==> src/rtl/aud_recorder.sv <==
// I2S ADC-side receiver: deserialises one channel of audio from ADCDAT and hands each
// completed word to the recording controller over a valid/ack handshake.
module aud_recorder #(
    parameter int unsigned CHANNEL = 0,
    parameter int unsigned DATA_W  = 16
) (
    input  logic              i_bclk,
    input  logic              i_rst_n,
    input  logic              i_adclrck,
    input  logic              i_en,
    input  logic              i_adcdat,
    input  logic              i_ack,
    input  logic              i_clr_err,
    output logic [DATA_W-1:0] o_data,
    output logic              o_valid,
    output logic              o_ovr,
    output logic              o_frame_err,
    output logic [15:0]       o_word_cnt
);

    localparam int unsigned     CntW    = (DATA_W > 1) ? $clog2(DATA_W) : 1;
    localparam logic            ChanLvl = (CHANNEL != 0);
    localparam logic [CntW-1:0] LastBit = CntW'(DATA_W - 1);

    typedef enum logic [1:0] {
        StIdle,
        StWait,
        StRecv
    } state_e;

    state_e              state_q, state_d;
    logic [CntW-1:0]     cnt_q, cnt_d;
    logic [DATA_W-1:0]   shift_q, shift_d;
    logic [DATA_W-1:0]   data_q, data_d;
    logic                valid_q, valid_d;
    logic                ovr_q, ovr_d;
    logic                frame_err_q, frame_err_d;
    logic [15:0]         word_cnt_q, word_cnt_d;
    logic                lrc_q, lrc_d;

    logic                phase_start;
    logic [DATA_W-1:0]   shift_nxt;

    // The phase-start edge is the I2S one-bit delay slot; data starts on the next edge.
    assign phase_start = (i_adclrck == ChanLvl) && (lrc_q != ChanLvl);
    assign shift_nxt   = (shift_q << 1) | {{(DATA_W-1){1'b0}}, i_adcdat};

    always_comb begin
        state_d     = state_q;
        cnt_d       = cnt_q;
        shift_d     = shift_q;
        data_d      = data_q;
        valid_d     = valid_q;
        ovr_d       = ovr_q;
        frame_err_d = frame_err_q;
        word_cnt_d  = word_cnt_q;
        lrc_d       = i_adclrck;

        if (i_clr_err) begin
            ovr_d       = 1'b0;
            frame_err_d = 1'b0;
        end
        if (i_ack) begin
            valid_d = 1'b0;
        end

        // Set events below override the clears above.
        unique case (state_q)
            StIdle: begin
                if (i_en) begin
                    state_d    = StWait;
                    word_cnt_d = '0;
                end
            end
            StWait: begin
                if (!i_en) begin
                    state_d = StIdle;
                end else if (phase_start) begin
                    state_d = StRecv;
                    cnt_d   = '0;
                end
            end
            StRecv: begin
                if (i_adclrck != ChanLvl) begin
                    state_d     = StWait;
                    frame_err_d = 1'b1;
                end else begin
                    shift_d = shift_nxt;
                    cnt_d   = cnt_q + 1'b1;
                    if (cnt_q == LastBit) begin
                        data_d     = shift_nxt;
                        valid_d    = 1'b1;
                        word_cnt_d = word_cnt_q + 16'd1;
                        if (valid_q && !i_ack) begin
                            ovr_d = 1'b1;
                        end
                        state_d = i_en ? StWait : StIdle;
                    end
                end
            end
            default: state_d = StIdle;
        endcase
    end

    always_ff @(posedge i_bclk or negedge i_rst_n) begin
        if (!i_rst_n) begin
            state_q     <= StIdle;
            cnt_q       <= '0;
            shift_q     <= '0;
            data_q      <= '0;
            valid_q     <= 1'b0;
            ovr_q       <= 1'b0;
            frame_err_q <= 1'b0;
            word_cnt_q  <= '0;
            lrc_q       <= 1'b0;
        end else begin
            state_q     <= state_d;
            cnt_q       <= cnt_d;
            shift_q     <= shift_d;
            data_q      <= data_d;
            valid_q     <= valid_d;
            ovr_q       <= ovr_d;
            frame_err_q <= frame_err_d;
            word_cnt_q  <= word_cnt_d;
            lrc_q       <= lrc_d;
        end
    end

    assign o_data      = data_q;
    assign o_valid     = valid_q;
    assign o_ovr       = ovr_q;
    assign o_frame_err = frame_err_q;
    assign o_word_cnt  = word_cnt_q;

endmodule

==> config.mk <==
export PLATFORM = ihp-sg13g2
export DESIGN_NAME = aud_recorder
export DESIGN_NICKNAME = d
export VERILOG_FILES = /design/src/rtl/aud_recorder.sv
export SDC_FILE = /design/constraint.sdc
export NUM_CORES = 1
export LEC_CHECK = 0
export BUFFER_PORTS_ARGS = -buffer_cell sg13g2_buf_1
export CORE_UTILIZATION = 61
export DETAILED_ROUTE_END_ITERATION = 8
export PLACE_DENSITY = 0.87
export SLEW_MARGIN = 20
export SYNTH_ARGS = -nofsm -noshare
export SYNTH_HDL_FRONTEND = slang
export SYNTH_SLANG_ARGS = --single-unit
==> constraint.sdc <==
create_clock -name i_bclk -period 2.3 [get_ports i_bclk]
set_input_delay 0.115 -clock i_bclk [delete_from_list [all_inputs] [get_ports i_bclk]]
set_output_delay 0.115 -clock i_bclk [all_outputs]
set_load 0.01 [all_outputs]
==> impl_metrics.env, run 1 <==
export IMPL_design_die_area_mm2=0.0153
export IMPL_cts_max_level=4
export IMPL_top_layer_used="Metal4"
export IMPL_setup_viol=0
export IMPL_synth_seq_area_share=0.584
export IMPL_r2r_setup_slack_ns=0.51
export IMPL_critPathMaxFanout=8
export IMPL_ios=42
export IMPL_grt_overflow=0
export IMPL_syn2layout_area_growth_pct=16.8
export IMPL_r2r_start="cnt_q[1]$_DFFE_PN0P_"
export IMPL_routedWlPerCell_um=24.7
export IMPL_slew_headroom=0.853
export IMPL_vdd_drop_max_mv=2.20
export IMPL_violations="fanout limit"
export IMPL_yosysUniqueCellTypes=26
export IMPL_rsz0062_at_grt="no"
export IMPL_cp_slowest_cell="dlygate4sd3_1"
export IMPL_synth_largest_area_cell="dfrbpq_1"
export IMPL_yosysTopAreaCellShare=0.584
export IMPL_vias_per_cell=6.01
export IMPL_synthesis_nets=228
export IMPL_drt_initial_drc_count=71
export IMPL_r2r_cells=6
export IMPL_drt_total_wl_um=7380
export IMPL_fillerInstances=325
export IMPL_worstPathCellList="nand4_1, nor3_1, buf_1, nand3b_1, o21ai_1, dlygate4sd3_1"
export IMPL_drv_fanout=1
export IMPL_fin_ws_ns=0.514
export IMPL_cp_slowest_stage_delay_ns=0.39
export IMPL_grt_usage=0.0725
export IMPL_wl_metal3_um=3120
export IMPL_vias=1796
export IMPL_portBuffers=41
export IMPL_yosys_warnings=1
export IMPL_dp_hpwl_um=5370
export IMPL_firstDrtPassIters=4
export IMPL_path_clk_slew_ns=0.03
export IMPL_drv_cap=0
export IMPL_required_ns=2.51
export IMPL_syn_avg_cell_area_um2=21.6
export IMPL_wl_metal2_um=4210
export IMPL_cts_root_buffer="buf_4"
export IMPL_worstHoldEndpoint="state_q[0]$_DFFE_PN0P_"
export IMPL_cp_data_arrival_time_ns=2.00
export IMPL_synth_area_mm2=0.00478
export IMPL_taps=0
export IMPL_critical_path_class="reg -> reg"
export IMPL_r2r_end="o_ovr$_DFF_PN0_"
export IMPL_worst_setup_path_end_kind="register"
export IMPL_synth_seq_cells=57
export IMPL_hold_class="in -> reg"
export IMPL_cp_startpoint="cnt_q[1]$_DFFE_PN0P_"
export IMPL_cellLeakagePower_nw=165
export IMPL_antenna_cells=0
export IMPL_cts_resized=0
export IMPL_hold_path_depth=3
export IMPL_insertion_delay_ns=0.34
export IMPL_seq_area_mm2=0.00279
export IMPL_placeableCoreArea_mm2=0.00764
export IMPL_rows=23
export IMPL_max_freq_mhz=560
export IMPL_hold_viol=0
export IMPL_tns_ns=0
export IMPL_grt_pass1_vias=1942
export IMPL_slew_viol_final=0
export IMPL_cts_buffer_depth=2
export IMPL_antenna_found_initial=0
export IMPL_finalCritPeriodShare=0.777
export IMPL_ant_nets=0
export IMPL_dieWidth_um=124
export IMPL_clock_skew_ns=0.00637
export IMPL_synth_cells=221
export IMPL_hold_start="i_en"
export IMPL_final_nets=301
export IMPL_drc_errors=0
export IMPL_cts_made_buffers=17
export IMPL_synthTopCellsByArea="dfrbpq_1, mux2_1, nor2_1"
export IMPL_cts_tree="built"
export IMPL_drive_gt1_frac=0.0870
export IMPL_grt_first_pass_wirelength_um=12300
export IMPL_gp_congestion=0.489
export IMPL_post_place_ws_ns=0.875
export IMPL_fin_crit_ns=1.79
export IMPL_dr_wl_metal4_um=52
export IMPL_start_util=0.626
export IMPL_multi_input_area_mm2=0.00179
export IMPL_tightest_slew_ns=0.369
export IMPL_die_y_um=124
export IMPL_cts_num_sinks=57
export IMPL_powerDensity_mw_per_mm2=417
export IMPL_critPathLaunchType="register"
export IMPL_status="complete, but fails checks"
export IMPL_grt_max_degree=17
[registers in the layout, indices dropped and copies added, names as in the netlist]
name,flops
o_word_cnt,16
cnt_q,4
lrc_q,1
shift_q,15
state_q,2
o_frame_err,1
o_valid,1
o_ovr,1
o_data,16
[synth_stat cells]
library cell / number
a21o_1: 2
a21oi_1: 2
and2_1: 3
and3_1: 1
and4_1: 1
buf_1: 3
buf_2: 4
buf_4: 4
buf_8: 2
dfrbpq_1: 57
inv_1: 7
mux2_1: 46
nand2_1: 8
nand2b_1: 5
nand3_1: 3
nand3b_1: 2
nand4_1: 7
nor2_1: 23
nor2b_1: 14
nor3_1: 5
nor3_2: 7
nor4_1: 6
o21ai_1: 5
or3_1: 1
or4_1: 1
xnor2_1: 2
[metal layers]
metal   global-route usage  up-vias
Metal1                   -      966
Metal4                   0        0
Metal3               0.110       10
Metal5                   0        -
Metal2               0.191      820
[critical path: cells and delay by family, from the launching register on]
kind | cells | cell delay, ns
buffers and inverters | 2 | 0.68
AO/OA/AOI/OAI | 1 | 0.06
flip-flops | 1 | 0.22
AND/OR/NAND/NOR | 3 | 0.71
[cells by family (layout without fill, tap and decap cells)]
family                 count (synthesis)  in the layout  synth area share
buffers and inverters                 20             98            0.0421
AND/OR/NAND/NOR                       87             87             0.174
XOR/XNOR                               2              2           0.00607
AO/OA/AOI/OAI                          9              9            0.0186
multiplexers                          46             46             0.175
flip-flops                            57             57             0.584
[placed cells by master, fill, tap and decap left out, types with 3 or more instances in the layout]
cell type | netlist | routed
nand2_1 | 8 | 8
buf_1 | 3 | 60
nand3_1 | 3 | 3
nand4_1 | 7 | 7
nor3_1 | 5 | 5
dlygate4sd3_1 | 0 | 5
nor4_1 | 6 | 6
dfrbpq_1 | 57 | 57
nor2b_1 | 14 | 14
nor2_1 | 23 | 23
nor3_2 | 7 | 7
and2_1 | 3 | 3
buf_8 | 2 | 16
inv_1 | 7 | 14
o21ai_1 | 5 | 5
mux2_1 | 46 | 46
nand2b_1 | 5 | 5
[metrics by stage]
stage | power, mW | cells | hold WS (ns) | utilization | instance area [µm²]
after detailed placement | 1.51 | 270 | 0.277 | 0.664 | 5070
after global placement | 1.50 | 270 | 0.275 | 0.664 | 5070
final | 2.33 | 299 | 0.0421 | 0.731 | 5580
after floorplan | 1.47 | 221 | 0.147 | - | 4780
after global routing | 2.40 | 299 | 0.0398 | 0.731 | 5580
after CTS | 2.34 | 299 | 0.0276 | 0.731 | 5580
[cell type report]
class                      count  area share
sequential                    57       0.500
clock inverter                 7     0.00683
inverter                       7     0.00683
multi-input combinational    144       0.320
clock buffer                  17      0.0702
timing repair buffer          67      0.0959
[worst max path at each step]
stage,end,depth (start not counted)
floorplan,o_word_cnt[13]$_DFFE_PN0P_,5
global placement,o_data[5]$_DFFE_PN0P_,4
detailed placement,o_data[7]$_DFFE_PN0P_,4
CTS,o_ovr$_DFF_PN0_,6
global route,o_ovr$_DFF_PN0_,6
finish,o_ovr$_DFF_PN0_,6
[where the power goes]
group / total [mW] / switching [mW] / internal, mW
clock: 0.826 / 0.294 / 0.532
sequential: 1.41 / 0.0218 / 1.39
combinational: 0.0862 / 0.0490 / 0.0372
[repair_timing]
item,4_1_cts,5_1_grt
hold endpoints to repair,6,0
setup buffers,0,0
hold buffers,5,0
Note: power is estimated with default switching activity, not from simulation.
==> run 2, diff against run 1 <==
ABC_AREA = 1   (was unset)
CORE_UTILIZATION = 55   (was 61)
PLACE_DENSITY = 0.8   (was 0.87)
clock period = 1.75 ns   (was 2.3 ns; I/O delays follow)
==> impl_metrics.env, run 2 <==
export IMPL_status="complete, but fails checks"
export IMPL_violations="fanout limit"
export IMPL_hold_start="i_en"
export IMPL_routedWlPerCell_um=19.7
export IMPL_grt_max_degree=17
export IMPL_max_freq_mhz=726
export IMPL_cp_data_arrival_time_ns=1.58
export IMPL_clock_skew_ns=0.00286
export IMPL_finalCritPeriodShare=0.787
export IMPL_required_ns=1.96
export IMPL_hold_path_depth=3
export IMPL_synth_seq_cells=57
export IMPL_vias=1873
export IMPL_yosysUniqueCellTypes=21
export IMPL_globalRoutemetal2Util=0.174
export IMPL_use_metal4=0
export IMPL_synth_largest_area_cell="dfrbpq_1"
export IMPL_synth_seq_area_share=0.629
export IMPL_critical_path_class="reg -> reg"
export IMPL_yosysMostFrequentCell="dfrbpq_1"
export IMPL_hold_viol=0
export IMPL_r2r_start="state_q[1]$_DFFE_PN0P_"
export IMPL_synth_commonest_cells="dfrbpq_1, nor2_1, inv_1"
export IMPL_taps=0
export IMPL_fillerInstances=361
export IMPL_cp_startpoint="state_q[1]$_DFFE_PN0P_"
export IMPL_grt_first_pass_wirelength_um=11300
export IMPL_syn_avg_cell_area_um2=16.9
export IMPL_drc_errors=0
export IMPL_path_clk_slew_ns=0.03
export IMPL_cts_made_buffers=17
export IMPL_vias_per_cell=5.43
export IMPL_cts_buffer_depth=2
export IMPL_rsz0062_at_grt="no"
export IMPL_vdd_drop_max_mv=7.23
export IMPL_placeableCoreArea_mm2=0.00776
export IMPL_cts_tree="built"
export IMPL_die_y_um=125
export IMPL_fin_crit_ns=1.38
export IMPL_layout_commonest_cell="buf_1"
export IMPL_setup_viol=0
export IMPL_start_util=0.572
export IMPL_antenna_found_initial=0
export IMPL_drt_total_wl_um=6810
export IMPL_antenna_cells=0
export IMPL_worst_setup_path_end_kind="register"
export IMPL_use_metal3=0.107
export IMPL_grt_overflow=0
export IMPL_drive_gt1_frac=0.0957
export IMPL_tns_ns=0
export IMPL_grt_usage=0.0682
export IMPL_design_die_area_mm2=0.0156
export IMPL_dp_hpwl_um=5290
export IMPL_hold_class="in -> reg"
export IMPL_syn2layout_area_growth_pct=20.0
export IMPL_yosys_warnings=1
export IMPL_dieWidth_um=125
export IMPL_cts_root_buffer="buf_4"
export IMPL_grt_pass1_vias=1930
export IMPL_critPathMaxFanout=8
export IMPL_firstDrtPassIters=4
export IMPL_drt_initial_drc_count=96
export IMPL_portBuffers=41
export IMPL_synthTopCellsByArea="dfrbpq_1, nor2_1, nand2_1"
export IMPL_design_area_mm2=0.00533
export IMPL_cts_max_level=4
export IMPL_r2r_cells=10
export IMPL_drv_fanout=1
export IMPL_final_nets=347
export IMPL_yosysTopAreaCellShare=0.629
export IMPL_ant_nets=0
export IMPL_slew_viol_final=0
export IMPL_synth_cells=263
export IMPL_cts_setup_buffers=0
export IMPL_drv_cap=0
export IMPL_gr_max_usage_layer="Metal2"
export IMPL_critPathLaunchType="register"
export IMPL_synthesis_nets=270
export IMPL_powerDensity_mw_per_mm2=662
export IMPL_cts_hold_buf=4
export IMPL_insertion_delay_ns=0.33
export IMPL_final_cell_mix="buf_1, dfrbpq_1, inv_1, nor2_1, nand2_1"
export IMPL_synthFlopType="dfrbpq_1"
export IMPL_placed_cell_area_mm2=0.00483
export IMPL_tightest_slew_ns=0.318
export IMPL_cts_num_sinks=57
export IMPL_synth_area_mm2=0.00444
export IMPL_slew_headroom=0.873
export IMPL_ios=42
export IMPL_cts_resized=0
export IMPL_fin_util=0.686
export IMPL_cellLeakagePower_nw=183
export IMPL_gp_congestion=0.457
export IMPL_rows=23
==> run 2: changes by cell type after synthesis, moves of 5 or more <==
cell	change
nand4_1	-5
o21ai_1	+14
nor2b_1	-12
inv_1	+31
nor3_1	+13
nand2_1	+21
nor2_2	+8
nor4_1	-6
a21oi_1	+16
nor3_2	-6
nor2_1	+20
mux2_1	-44
==> run 2: through the flow <==
step	setup WS, ns	instances	hold slack, ns	total power [mW]
after floorplan	0.573	263	0.120	2.36
after global placement	0.445	317	0.256	2.46
after detailed placement	0.384	317	0.255	2.48
after CTS	0.375	345	0.0141	3.56
after global routing	0.195	345	0.0166	3.68
final	0.372	345	0.0243	3.53
==> run 2: kinds of logic after synthesis <==
| logic type | count (synthesis) | share of synthesized area |
|---|---|---|
| compound gates | 39 | 0.0805 |
| buf+inv | 47 | 0.0613 |
| flops | 57 | 0.629 |
| mux | 2 | 0.00818 |
| simple gates | 118 | 0.221 |
==> run 2: worst max-delay path: stages, from the launching register on <==
cell and delay, ns:
dfrbpq_1 0.20, inv_2 0.04, nor2_2 0.10, inv_1 0.07, nor2_2 0.10, inv_1 0.08, nor2_1 0.22, buf_1 0.20
buf_2 0.15, nor2_1 0.05, a21oi_1 0.06
==> run 2: routing by layer <==
metal	vias up	wire length [µm]
Metal5	-	0
Metal4	0	43
Metal3	12	2980
Metal2	809	3790
Metal1	1052	-
==> run 2: where the power goes <==
group	total [mW]	switching (mW)	internal [mW]
logic	0.293	0.178	0.115
registers	2.17	0.0859	2.08
clock network	1.06	0.366	0.699
total	3.53	0.630	2.90
==> run 2: final timing paths <==
check                                             end  slack (ns)
max                             o_data[9]$_DFFE_PN0P_        0.37
min                            state_q[0]$_DFFE_PN0P_        0.02
max reg2reg                     o_data[9]$_DFFE_PN0P_        0.37
min reg2reg                    shift_q[9]$_DFFE_PN0P_        0.29
max in group asynchronous       o_data[2]$_DFFE_PN0P_        1.16
min in group asynchronous  o_word_cnt[12]$_DFFE_PN0P_        0.04
==> run 2: cell type report <==
| type | count | area (µm²) | area share |
|---|---|---|---|
| Clock buffer | 17 | 392 | 0.0736 |
| Clock inverter | 7 | 38.1 | 0.00715 |
| Inverter | 40 | 221 | 0.0416 |
| Multi-Input combinational cell | 159 | 1370 | 0.258 |
| Sequential cell | 57 | 2790 | 0.524 |
| Timing Repair Buffer | 65 | 510 | 0.0957 |
==> run 3, diff against run 2 <==
ABC_AREA = 0   (was 1)
CORE_UTILIZATION = 51   (was 55)
PLACE_DENSITY = 0.78   (was 0.8)
clock period = 1.2 ns   (was 1.75 ns; I/O delays follow)
==> impl_metrics.env, run 3 (synthesis results as in run 1) <==
export IMPL_status="complete, but fails checks"
export IMPL_violations="fanout limit"
export IMPL_vias=1884
export IMPL_cts_root_buffer="buf_4"
export IMPL_dieWidth_um=132
export IMPL_drive_gt1_frac=0.119
export IMPL_final_cell_mix="buf_1, dfrbpq_1, mux2_1, nor2_1, buf_8"
export IMPL_fin_crit_ns=1.14
export IMPL_clock_skew_ns=0.00335
export IMPL_finalCritPeriodShare=0.951
export IMPL_fillerInstances=454
export IMPL_drc_errors=0
export IMPL_die_y_um=132
export IMPL_antenna_cells=0
export IMPL_drv_cap=0
export IMPL_dp_hpwl_um=5590
export IMPL_critPathMaxFanout=7
export IMPL_fin_ws_ns=0.0589
export IMPL_placed_cell_area_mm2=0.00529
export IMPL_slew_viol_final=0
export IMPL_cp_data_arrival_time_ns=1.35
export IMPL_critPathLaunchType="register"
export IMPL_fin_util=0.644
export IMPL_grt_max_degree=17
export IMPL_worst_setup_path_end_kind="register"
export IMPL_slew_headroom=0.892
export IMPL_cts_max_level=4
export IMPL_post_place_ws_ns=-0.0572
export IMPL_seq_area_mm2=0.00279
export IMPL_insertion_delay_ns=0.33
export IMPL_hold_viol=0
export IMPL_layout_commonest_cell="buf_1"
export IMPL_total_power_mw=4.47
export IMPL_max_freq_mhz=876
export IMPL_syn2layout_area_growth_pct=22.9
export IMPL_cts_buffer_depth=2
export IMPL_cellLeakagePower_nw=238
export IMPL_vdd_drop_max_mv=6.33
export IMPL_taps=0
export IMPL_rows=25
export IMPL_antenna_found_initial=0
export IMPL_placeableCoreArea_mm2=0.00912
export IMPL_routedWlPerCell_um=23.9
export IMPL_critical_path_class="reg -> reg"
export IMPL_design_area_mm2=0.00588
export IMPL_required_ns=1.41
export IMPL_gp_congestion=0.467
export IMPL_powerDensity_mw_per_mm2=761
export IMPL_cts_tree="built"
export IMPL_ant_nets=0
export IMPL_vias_per_cell=5.76
export IMPL_drv_fanout=1
export IMPL_grt_usage=0.0654
export IMPL_design_die_area_mm2=0.0174
export IMPL_firstDrtPassIters=4
export IMPL_grt_overflow=0
export IMPL_drt_total_wl_um=7800
export IMPL_tightest_slew_ns=0.271
export IMPL_multi_input_area_mm2=0.00181
export IMPL_grt_pass1_vias=1914
export IMPL_drt_initial_drc_count=75
export IMPL_portBuffers=41
export IMPL_cts_num_sinks=57
export IMPL_final_nets=329
export IMPL_ios=42
export IMPL_path_clk_slew_ns=0.03
export IMPL_setup_viol=0
export IMPL_grt_first_pass_wirelength_um=12200
export IMPL_hold_class="in -> reg"
export IMPL_start_util=0.524
export IMPL_cts_made_buffers=17
## run 3: cell types whose count changed in the layout (fill, tap and decap cells not counted), moves of 7 or more
cell     change
nor3_1      -14
inv_1       -31
nor2_1      -21
o21ai_1     -14
mux2_1      +44
a21oi_1     -16
nor2_2       -7
nor2b_1     +12
nand2_1     -21
nor3_2       +7
buf_1       +18
## run 3: worst paths after layout
path | from | to | slack [ns] | cells past startpoint
worst max-delay path | cnt_q[2]$_DFFE_PN0P_ | o_data[15]$_DFFE_PN0P_ | 0.06 | 6
worst min register to register | o_frame_err$_DFF_PN0_ | o_frame_err$_DFF_PN0_ | 0.29 | 2
max in group asynchronous | i_rst_n | o_valid$_DFF_PN0_ | 0.42 | 4
worst min-delay path | i_clr_err | o_ovr$_DFF_PN0_ | 0.26 | 3
min in group asynchronous | i_rst_n | o_data[5]$_DFFE_PN0P_ | 0.30 | 2
worst max register to register | cnt_q[2]$_DFFE_PN0P_ | o_data[15]$_DFFE_PN0P_ | 0.06 | 6
## run 3: timing repair
action | CTS | global route
hold buffers | 6 | 0
pin swaps | 1 | 2
setup buffers | 0 | 3
resized for setup | 2 | 4
hold endpoints to repair | 9 | 0
endpoints found under the setup margin | 14 | 25
## run 3: cell type report
cell class,instances,area share
clock buffer,17,0.0667
clock inverter,7,0.00649
inverter,7,0.00649
multi-input combinational,144,0.308
sequential,57,0.476
timing repair buffer,95,0.137
## run 3: per-stage QoR
step / hold WS [ns] / std cells / TNS (ns)
4_1_cts: 0.246 / 324 / 0
3_3_place_gp: 0.220 / 294 / -0.101
5_1_grt: 0.239 / 327 / -0.000906
2_1_floorplan: 0.0922 / 221 / 0
6_report: 0.259 / 327 / 0
3_5_place_dp: 0.227 / 294 / -0.384
## run 3: metal layers
metal | vias up | wire, µm | global-route usage
Metal1 | 1022 | - | -
Metal2 | 818 | 4460 | 0.181
Metal3 | 44 | 3100 | 0.0902
Metal4 | 0 | 237 | 0.00244
Metal5 | - | 0 | 0
## run 3: power by group
part	switching, mW	internal, mW
Sequential	0.0323	2.67
Combinational	0.113	0.0900
Clock	0.547	1.02
## run 3: worst max-delay path, stage by stage, from the launching register on
cell and delay [ns]:
dfrbpq_1 0.20, nand4_1 0.15, buf_2 0.12, nor3_2 0.12, buf_2 0.13, buf_4 0.12, mux2_1 0.17
